$ cat config.mk
export PLATFORM = asap7
export DESIGN_NAME = fb_read_arbiter
export DESIGN_NICKNAME = d
export VERILOG_FILES = /design/src/rtl/fb_read_arbiter.sv
export SDC_FILE = /design/constraint.sdc
export NUM_CORES = 1
export LEC_CHECK = 0
export BUFFER_PORTS_ARGS = -buffer_cell BUFx3_ASAP7_75t_R
export CORE_MARGIN = 2.5
export CORE_UTILIZATION = 35
export CORNER = TC
export CTS_CLUSTER_DIAMETER = 15
export CTS_CLUSTER_SIZE = 24
export DETAILED_ROUTE_END_ITERATION = 12
export GPL_TIMING_DRIVEN = 0
export MAX_ROUTING_LAYER = M5
export PLACE_DENSITY = 0.78
export SYNTH_ARGS = -nofsm -noshare
export SYNTH_HDL_FRONTEND = slang
export SYNTH_SLANG_ARGS = --single-unit
$ cat constraint.sdc
# times in ps, capacitances in fF
create_clock -name aclk -period 340 [get_ports aclk]
set_clock_uncertainty 20 [all_clocks]
set_input_delay 0 -clock aclk [delete_from_list [all_inputs] [get_ports aclk]]
set_output_delay 0 -clock aclk [all_outputs]
set_load 1 [all_outputs]
$ cat src/rtl/fb_read_arbiter.sv
// Two-port AXI3 read-channel arbiter for the framebuffer read master.
// Port 0 is the primary scanout surface, port 1 the overlay/cursor plane. AR requests are
// serialised round-robin (or port 0 fixed priority), tagged with the port index in ARID[5],
// and R beats are routed back combinationally by RID[5]. Outstanding bursts are capped per port.
module fb_read_arbiter #(
    parameter int unsigned MAX_OUT    = 4,
    parameter bit          FIXED_PRIO = 1'b0
) (
    input  logic        aclk,
    input  logic        aresetn,

    input  logic        s0_arvalid_i,
    output logic        s0_arready_o,
    input  logic [5:0]  s0_arid_i,
    input  logic [31:0] s0_araddr_i,
    input  logic [3:0]  s0_arlen_i,
    output logic        s0_rvalid_o,
    input  logic        s0_rready_i,
    output logic [63:0] s0_rdata_o,
    output logic [5:0]  s0_rid_o,
    output logic [1:0]  s0_rresp_o,
    output logic        s0_rlast_o,

    input  logic        s1_arvalid_i,
    output logic        s1_arready_o,
    input  logic [5:0]  s1_arid_i,
    input  logic [31:0] s1_araddr_i,
    input  logic [3:0]  s1_arlen_i,
    output logic        s1_rvalid_o,
    input  logic        s1_rready_i,
    output logic [63:0] s1_rdata_o,
    output logic [5:0]  s1_rid_o,
    output logic [1:0]  s1_rresp_o,
    output logic        s1_rlast_o,

    output logic        m_arvalid_o,
    input  logic        m_arready_i,
    output logic [5:0]  m_arid_o,
    output logic [31:0] m_araddr_o,
    output logic [3:0]  m_arlen_o,
    input  logic        m_rvalid_i,
    output logic        m_rready_o,
    input  logic [63:0] m_rdata_i,
    input  logic [5:0]  m_rid_i,
    input  logic [1:0]  m_rresp_i,
    input  logic        m_rlast_i
);

    localparam logic [3:0] MaxOut = 4'(MAX_OUT);

    typedef enum logic {StIdle, StIssue} state_e;

    state_e      state_q, state_d;
    logic        m_arvalid_q, m_arvalid_d;
    logic [5:0]  m_arid_q, m_arid_d;
    logic [31:0] m_araddr_q, m_araddr_d;
    logic [3:0]  m_arlen_q, m_arlen_d;
    logic        last_grant_q, last_grant_d;
    logic [3:0]  out_cnt_q [2];
    logic [3:0]  out_cnt_d [2];

    logic [1:0]  elig;
    logic        sel;
    logic        ar_hs;
    logic        r_done;

    // Requester ID bit 5 is overwritten by the port tag.
    logic        unused_arid_bits;
    assign unused_arid_bits = s0_arid_i[5] ^ s1_arid_i[5];

    // Eligibility and grant selection; depends only on state, counts, last_grant and arvalid.
    always_comb begin
        elig[0] = s0_arvalid_i && (out_cnt_q[0] < MaxOut);
        elig[1] = s1_arvalid_i && (out_cnt_q[1] < MaxOut);
        if (elig[0] && elig[1]) begin
            sel = FIXED_PRIO ? 1'b0 : ~last_grant_q;
        end else begin
            sel = elig[1];
        end
        // The selected port is always eligible, hence valid: ready implies handshake.
        ar_hs        = aresetn && (state_q == StIdle) && (elig != 2'b00);
        s0_arready_o = ar_hs && !sel;
        s1_arready_o = ar_hs && sel;
    end

    // AR FSM next state: capture the granted request, hold it until the master accepts.
    always_comb begin
        state_d      = state_q;
        m_arvalid_d  = m_arvalid_q;
        m_arid_d     = m_arid_q;
        m_araddr_d   = m_araddr_q;
        m_arlen_d    = m_arlen_q;
        last_grant_d = last_grant_q;
        unique case (state_q)
            StIdle: begin
                if (ar_hs) begin
                    state_d      = StIssue;
                    m_arvalid_d  = 1'b1;
                    last_grant_d = sel;
                    if (sel) begin
                        m_arid_d   = {1'b1, s1_arid_i[4:0]};
                        m_araddr_d = s1_araddr_i;
                        m_arlen_d  = s1_arlen_i;
                    end else begin
                        m_arid_d   = {1'b0, s0_arid_i[4:0]};
                        m_araddr_d = s0_araddr_i;
                        m_arlen_d  = s0_arlen_i;
                    end
                end
            end
            StIssue: begin
                if (m_arready_i) begin
                    state_d     = StIdle;
                    m_arvalid_d = 1'b0;
                end
            end
            default: state_d = StIdle;
        endcase
    end

    // Outstanding-burst counters: +1 on grant, -1 on last beat accepted, saturating at 0.
    always_comb begin
        r_done = m_rvalid_i && m_rready_o && m_rlast_i;
        for (int i = 0; i < 2; i++) begin
            logic inc;
            logic dec;
            inc = ar_hs && (sel == 1'(i));
            dec = r_done && (m_rid_i[5] == 1'(i)) && (out_cnt_q[i] != 4'd0);
            out_cnt_d[i] = out_cnt_q[i] + 4'(inc) - 4'(dec);
        end
    end

    // State register with synchronous active-low reset.
    always_ff @(posedge aclk) begin
        if (!aresetn) begin
            state_q      <= StIdle;
            m_arvalid_q  <= 1'b0;
            m_arid_q     <= 6'd0;
            m_araddr_q   <= 32'd0;
            m_arlen_q    <= 4'd0;
            last_grant_q <= 1'b1;
            out_cnt_q[0] <= 4'd0;
            out_cnt_q[1] <= 4'd0;
        end else begin
            state_q      <= state_d;
            m_arvalid_q  <= m_arvalid_d;
            m_arid_q     <= m_arid_d;
            m_araddr_q   <= m_araddr_d;
            m_arlen_q    <= m_arlen_d;
            last_grant_q <= last_grant_d;
            out_cnt_q[0] <= out_cnt_d[0];
            out_cnt_q[1] <= out_cnt_d[1];
        end
    end

    // R channel routing by RID[5]; data, response and last are broadcast.
    always_comb begin
        m_arvalid_o = m_arvalid_q;
        m_arid_o    = m_arid_q;
        m_araddr_o  = m_araddr_q;
        m_arlen_o   = m_arlen_q;
        s0_rvalid_o = m_rvalid_i && !m_rid_i[5];
        s1_rvalid_o = m_rvalid_i && m_rid_i[5];
        m_rready_o  = m_rid_i[5] ? s1_rready_i : s0_rready_i;
        s0_rdata_o  = m_rdata_i;
        s1_rdata_o  = m_rdata_i;
        s0_rid_o    = {1'b0, m_rid_i[4:0]};
        s1_rid_o    = {1'b0, m_rid_i[4:0]};
        s0_rresp_o  = m_rresp_i;
        s1_rresp_o  = m_rresp_i;
        s0_rlast_o  = m_rlast_i;
        s1_rlast_o  = m_rlast_i;
    end

endmodule

==> flow_summary.toml, run 1 <==
[timing]
rsz0062_at_grt = "no"
finalHoldViolCount = 0
setup_slack_ps = 8.47
setup_viol = 0
setup_tns_ps = 0
slew_headroom = 0.848
period_needed_ps = 332
max_freq_mhz = 3020
period_share = 0.975
final_max_slew_viol_count = 0
finalHoldWorstSlack_ps = 1.71
worstMarginPinSlew_ps = 48.6

[synth]
synthDistinctLibCells = 26
synth-main-ff-cell = "DFFHQNx1"
synth_seq_cells = 53
synthArstFlopShare = 0
synthesis.instances = 403
synthTopCellsByArea = "DFFHQNx1, BUFx2, AO221x2"
synth-compound-area-share = 0.183
synth-simple-area-share = 0.136
synth_comb_area_leader = "buffers and inverters"
yosysTopAreaCell = "DFFHQNx1"
synth-xor-area-share = 0.0139
yosysSeqAreaShare = 0.335
yosys_warnings = 1
syn-mean-instance-area_um2 = 0.115
synth_top_area_frac = 0.335
synthAdderAreaFrac = 0.00884
synth_area_um2 = 46.2

[global_routing]
grt_pass1_vias = 5277
grt_overflow = 0
grt_use_total = 0.117
grt_pass1_wl_mm = 3.01
grt_max_degree = 17

[worst_setup_path]
path_class = "register to register"
start_kind = "register"
crit_required_ps = 370
critPathMaxFanout = 5
worst_path_largest_cell_delay_ps = 71
cp_data_arrival_time_ps = 362
critPathTopFamily = "simple AND/OR/NAND/NOR gates"
cp_slowest_cell = "DFFHQNx1"
crit_buf_inv = 2
crit_top_cell = "XNOR2x2"
regToRegSetupSlack_ps = 8
cp-end-kind = "register"
crit_chain = "AND3x1 > OR5x1 > BUFx3 > AOI21x1 > BUFx2 > FAx1 > XNOR2x2 > XNOR2x2 > AND2x2"

[power]
cellPowerDensity_nw_per_um2 = 6820
power_leakage_uw = 0.0969
ir_drop_mv = 2.45

[status]
status = "finished clean"

[place]
io_buffers = 283
dpl.hpwl_mm = 1.83
gp_congestion = 0.578
post-place-ws_ps = -4.43

[clock_tree]
h-tree-depth = 2
root_buffer = "BUFx4"
clk_pin_slew_ps = 31
cts_tree = "built"
clk_latency_ps = 60
cts_buffers = 5
cts_sinks = 53
ctsLongestPathBuffers = 2

[detailed_routing]
drtIter0Drc = 116
drt-total-wl_mm = 2.45
drt-pass1-iter-count = 4
via_per_inst = 5.58
drtAntennaViolNets = 0
drc_errors = 0
routedWlPerCell_um = 2.32
via_count = 5903

[floorplanning]
fp-row-count = 41
floorplan.initialDensity = 0.364
ios = 359
die_h_um = 16.5
die_x_um = 16.5
core_area_um2 = 127
dieArea_um2 = 272

[layout]
fin_util = 0.752
fillers = 533
fin_nets = 1141
diodes = 0
regArea_um2 = 15.5
drive_above_1_share = 0.816
area_growth_pct = 106
multiInputGateArea_um2 = 15.8

[run]
cap_violations = 0

[worst_hold_path]
hp-class = "primary input to register"
[per-stage QoR]
stage	total power [uW]	area (um2)	instances
2_1_floorplan	332	46.2	404
6_report	651	95.4	1057
3_5_place_dp	439	73.4	769
5_1_grt	670	95.4	1057
3_3_place_gp	437	73.4	769
4_1_cts	617	86.4	936
[path summary, 6_finish.rpt]
check / startpoint / depth (start not counted) / endpoint
setup / recovery: out_cnt_q[0][7]$_SDFF_PN0_ / 9 / out_cnt_q[0][6]$_SDFF_PN0_
hold / removal: m_rid_i[5] / 4 / out_cnt_q[0][3]$_SDFF_PN0_
setup reg to reg: out_cnt_q[0][7]$_SDFF_PN0_ / 9 / out_cnt_q[0][6]$_SDFF_PN0_
hold reg to reg: m_arid_o[5]$_SDFFE_PN0P_ / 1 / m_arid_o[5]$_SDFFE_PN0P_
[tightest hold or removal path: cells and delay by family]
| family | cells | cell delay, ps |
|---|---|---|
| buffers and inverters | 2 | 35 |
| AOI/OAI and AO/OA | 1 | 27 |
| and+or+nand+nor | 1 | 19 |
[where the power goes]
group          internal (uW)  switching, uW
sequential               213           15.0
clock                   80.6           62.0
combinational            185           94.1
[state kept, by name, indices dropped and copies added, names as in the netlist]
name	count
m_arvalid_o	1
last_grant_q	1
m_araddr_o	32
out_cnt_q	8
m_arlen_o	4
state_q	1
m_arid_o	6
[kinds of logic after synthesis]
logic type	count (synthesis)
fa+ha+maj	2
buf+inv	219
compound gates	57
flops	53
other cells	1
simple gates	67
xor+xnor	4
[cells in the final DEF, fill, tap and decap left out, drive strengths merged]
master    n
TIELO     2
OR5       2
AO31      1
OAI21     3
OA211     4
NOR2     44
NAND3     3
OA21      2
AOI21     1
BUF     733
AO221    41
DFFHQN   53
AO33      1
NAND2     4
NOR3      1
XNOR2     4
AO21      4
AND2      6
FA        2
AND5      2
AND3      5
INV      57
[synth_stat cells, drive strengths merged, types with 3 or more instances]
cell type,number
INV,57
AND3,5
OAI21,3
OA211,4
AO21,4
NAND2,4
XNOR2,4
NAND3,3
AND2,6
NOR2,44
DFFHQN,53
BUF,162
AO221,41
[metal layers]
layer / wire length, um / vias up / track usage / part of all wire
M7: 0 / - / - / 0
M6: 0 / 0 / - / 0
M5: 322 / 0 / 0.0617 / 0.13
M4: 393 / 222 / 0.0693 / 0.16
M3: 1100 / 540 / 0.175 / 0.45
M2: 638 / 2849 / 0.141 / 0.26
M1: - / 2292 / - / -
[layout make-up]
cell class | count | share of cell area
clock buffers | 8 | 0.0142
well taps | 82 | 0.0251
flip-flops and latches | 53 | 0.162
repair buffers | 563 | 0.475
multi-input cells | 130 | 0.165
plain buffers | 162 | 0.130
inverters | 57 | 0.0266
tie cells | 2 | 0.000917
[what timing repair did]
item	4_1_cts	5_1_grt
setup buffers	1	10
gates cloned	0	0
endpoints found under the setup margin	1	2
hold endpoints to repair	53	37
resized for setup	1	2
hold buffers	158	111
pin swaps	0	1
Power figures use the tool's default switching activity.
==> inputs of run 2 (changes only) <==
- PLACE_DENSITY: 0.78 -> 0.79
==> flow_summary.toml, run 2 (same netlist as run 1, synthesis figures left out) <==
[worst_setup_path]
crit_required_ps = 371
regToRegSetupSlack_ps = 14
cp-end-kind = "register"
cp_data_arrival_time_ps = 357
critPathMaxFanout = 6
start_kind = "register"
path_class = "register to register"
reg2reg_depth = 8

[clock_tree]
cts_sinks = 53
ctsLongestPathBuffers = 2
root_buffer = "BUFx4"
clk_latency_ps = 59
cts_tree = "built"
h-tree-depth = 2
cts_buffers = 5
clk_pin_slew_ps = 30

[status]
status = "finished clean"

[layout]
diodes = 0
drive_above_1_share = 0.813
final_cell_mix = "BUFx2, BUFx3, INVx1, DFFHQNx1, NOR2x1"
final_area_um2 = 94.1
fin_nets = 1129
instances_no_fill = 1045
layout_commonest_cell = "BUFx2"
area_growth_pct = 104
largest_reg_flops = 32

[timing]
finalHoldViolCount = 0
worstMarginPinSlew_ps = 60.8
period_needed_ps = 326
max_freq_mhz = 3070
final_max_slew_viol_count = 0
setup_slack_ps = 14.5
period_share = 0.957
setup_viol = 0
rsz0062_at_grt = "no"
finalHoldWorstSlack_ps = 0.991
slew_headroom = 0.810

[detailed_routing]
drtAntennaViolNets = 0
drt-pass1-iter-count = 4
drc_errors = 0
via_count = 5957
via_per_inst = 5.70
routedWlPerCell_um = 2.46
drtIter0Drc = 154
drt-total-wl_mm = 2.57

[floorplanning]
core_area_um2 = 127
floorplan.initialDensity = 0.364
dieArea_um2 = 272
die_h_um = 16.5
fp-row-count = 41
ios = 359
die_x_um = 16.5

[place]
dp.cells = 769
io_buffers = 283
place_area_um2 = 73.4
dpl.hpwl_mm = 1.84
gp_congestion = 0.586
post-place-ws_ps = -5.84

[global_routing]
grt_use_total = 0.122
grt_overflow = 0
grt_max_degree = 17
grt_pass1_vias = 5430
grt_pass1_wl_mm = 3.14

[power]
power_leakage_uw = 0.0944
swShare = 0.273
power_frac_comb = 0.442
ir_drop_mv = 2.65
p_total_uw = 631
p_int_uw = 459
cellPowerDensity_nw_per_um2 = 6710
power_frac_seq = 0.362
netSwitchingPower_uw = 172
p_clk_frac = 0.195

[worst_hold_path]
hp-class = "primary input to register"
whs_path_depth = 5

[run]
cap_violations = 0
==> run 2: through the flow <==
stage | setup TNS [ps] | util
2_1_floorplan | 0 | -
3_3_place_gp | -1.43 | 0.579
3_5_place_dp | -5.84 | 0.579
4_1_cts | 0 | 0.679
5_1_grt | 0 | 0.743
6_report | 0 | 0.743
==> run 2: cell type report <==
type,instances,area [um2]
well taps,82,2.39
repair buffers,551,44.3
clock inverters,1,0.0729
tie cells,2,0.0875
fillers,536,32.6
plain buffers,162,12.4
flip-flops and latches,53,15.5
multi-input cells,130,15.8
clock buffers,7,1.06
inverters,57,2.54
==> run 2: repair_timing <==
action	4_1_cts	5_1_grt
hold endpoints to repair	53	36
setup buffers	1	2
hold buffers	157	108
resized for setup	1	0
setup endpoints to repair	1	1
==> run 2: worst max-delay path: stages (launching register included) <==
cell and delay, ps:
DFFHQNx1 78, AND3x1 27, OR5x1 46, BUFx3 25, AOI21x1 19, FAx1 24
XNOR2x2 31, XNOR2x2 28, AND2x2 19
==> run 2: path summary, 6_finish.rpt <==
kind / startpoint / to
max reg2reg: out_cnt_q[0][6]$_SDFF_PN0_ / out_cnt_q[0][6]$_SDFF_PN0_
max: out_cnt_q[0][6]$_SDFF_PN0_ / out_cnt_q[0][6]$_SDFF_PN0_
min reg2reg: m_arid_o[5]$_SDFFE_PN0P_ / m_arid_o[5]$_SDFFE_PN0P_
min: s1_rready_i / out_cnt_q[0][4]$_SDFF_PN0_
==> run 2: per-layer routing <==
layer	vias to the layer above	track usage	routed length (um)
M2	2850	0.149	672
M1	2268	-	-
M7	-	-	0
M4	225	0.0595	403
M5	0	0.0704	356
M3	614	0.183	1130
M6	0	-	0
==> run 2: power by group through the flow <==
stage | Clock, uW | Sequential, uW | Combinational [uW]
2_1_floorplan | 0 | 235 | 97.4
3_3_place_gp | 0 | 236 | 201
3_5_place_dp | 0 | 236 | 203
4_1_cts | 125 | 228 | 246
5_1_grt | 129 | 230 | 291
6_report | 123 | 229 | 279
==> inputs of run 3 (changes only) <==
- CAP_MARGIN: not set -> 20
- CORE_ASPECT_RATIO: not set -> 0.6
==> flow_summary.toml, run 3 (same netlist as run 1, synthesis figures left out) <==
[layout]
fin_nets = 1130
largest_reg_flops = 32
layout_commonest_cell = "BUFx2"
drive_above_1_share = 0.813
final_area_um2 = 93.5
final_cell_mix = "BUFx2, BUFx3, INVx1, DFFHQNx1, NOR2x1"
diodes = 0
area_growth_pct = 102
fillers = 548
instances_no_fill = 1028

[power]
cellPowerDensity_nw_per_um2 = 6670
power_leakage_uw = 0.0943
ir_drop_mv = 2.27

[global_routing]
grt_use_total = 0.122
grt_pass1_vias = 5296
grt_overflow = 0
grt_max_degree = 16
grt_pass1_wl_mm = 3.20

[worst_setup_path]
cp-end-kind = "register"
path_class = "register to register"
critPathMaxFanout = 6
start_kind = "register"
cp_data_arrival_time_ps = 357
regToRegSetupSlack_ps = 13
worst_path_largest_cell_delay_ps = 78
crit_required_ps = 370
crit_chain = "AND3x1 > OR5x1 > BUFx3 > AOI21x1 > FAx1 > XNOR2x2 > XNOR2x2 > AND2x2"
cp_slowest_cell = "DFFHQNx1"
crit_top_cell = "XNOR2x2"

[detailed_routing]
drtIter0Drc = 185
routedWlPerCell_um = 2.59
drc_errors = 0
drtAntennaViolNets = 0
via_count = 6122
drt-pass1-iter-count = 4
via_per_inst = 5.96
drt-total-wl_mm = 2.66

[floorplanning]
ios = 359
dieArea_um2 = 276
floorplan.initialDensity = 0.363
die_x_um = 19.8
core_area_um2 = 127
fp-row-count = 32
die_h_um = 13.9

[clock_tree]
clk_latency_ps = 59
cts_tree = "built"
clk_pin_slew_ps = 29
cts_sinks = 53
h-tree-depth = 2
cts_buffers = 5
ctsLongestPathBuffers = 2
root_buffer = "BUFx4"

[place]
dpl.hpwl_mm = 1.85
io_buffers = 283
post-place-ws_ps = -6.66
gp_congestion = 0.600
dp.cells = 751
place_area_um2 = 72.9

[worst_hold_path]
hp-class = "primary input to register"

[timing]
rsz0062_at_grt = "no"
slew_headroom = 0.808
setup_viol = 0
period_needed_ps = 327
max_freq_mhz = 3060
setup_slack_ps = 13.1
finalHoldViolCount = 0
worstMarginPinSlew_ps = 61.6
period_share = 0.962
final_max_slew_viol_count = 0

[status]
status = "finished clean"

[run]
cap_violations = 0
[run 3: cell types whose count changed in the layout (fill, tap and decap cells not counted), sizes merged]
cell / before / now
BUF: 720 / 722
INV: 58 / 57
[run 3: critical path, delay by kind of cell, from the launching register on]
family,cells,cell delay [ps]
simple gates,3,93
flops,1,78
xor+xnor,2,59
buf+inv,1,25
fa+ha+maj,1,24
compound gates,1,19
[run 3: final cells by class]
type / instances / area, um2 / area share
Multi-Input combinational cell: 130 / 15.8 / 0.169
Inverter: 57 / 2.54 / 0.0271
Tap cell: 64 / 1.87 / 0.0200
Clock buffer: 8 / 0.991 / 0.0106
Sequential cell: 53 / 15.5 / 0.165
Buffer: 162 / 12.4 / 0.133
Timing Repair Buffer: 552 / 44.4 / 0.475
Tie cell: 2 / 0.0875 / 0.000935
[run 3: final timing paths]
kind                                     end  depth (start not counted)                  startpoint
setup / recovery  out_cnt_q[0][6]$_SDFF_PN0_                          8  out_cnt_q[0][6]$_SDFF_PN0_
hold / removal    out_cnt_q[0][5]$_SDFF_PN0_                          6                 s1_rready_i
setup reg to reg  out_cnt_q[0][6]$_SDFF_PN0_                          8  out_cnt_q[0][6]$_SDFF_PN0_
hold reg to reg     m_arid_o[5]$_SDFFE_PN0P_                          1    m_arid_o[5]$_SDFFE_PN0P_
[run 3: metrics by stage]
stage	util	total power [uW]	TNS, ps	hold slack (ps)
after floorplan	-	332	0	-5.71
after global placement	0.572	437	-1.39	9.39
after detailed placement	0.572	439	-6.66	9.37
after CTS	0.669	586	0	-37.7
after global routing	0.734	641	0	1.60
final	0.734	624	0	1.87
[run 3: repair_timing]
item                                    in CTS  in global routing
endpoints found under the hold margin       53                 37
hold buffers                               155                111
endpoints found under the setup margin       1                  1
gates resized for setup                      1                  0
gates cloned                                 0                  0
setup buffers                                1                  2
[run 3: layer usage]
layer	up-vias	track usage	wire, um
M1	2270	-	-
M2	2942	0.153	696
M3	658	0.184	1240
M4	252	0.0624	393
M5	0	0.0653	332
M6	0	-	0
M7	-	-	0
[run 3: power breakdown]
group | leakage, uW | switching (uW) | internal (uW) | total (uW)
Combinational | 0.0811 | 97.1 | 183 | 281
Clock | 0.00128 | 59.4 | 54.3 | 114
Sequential | 0.0119 | 16.2 | 213 | 230
Total | 0.0943 | 173 | 451 | 624
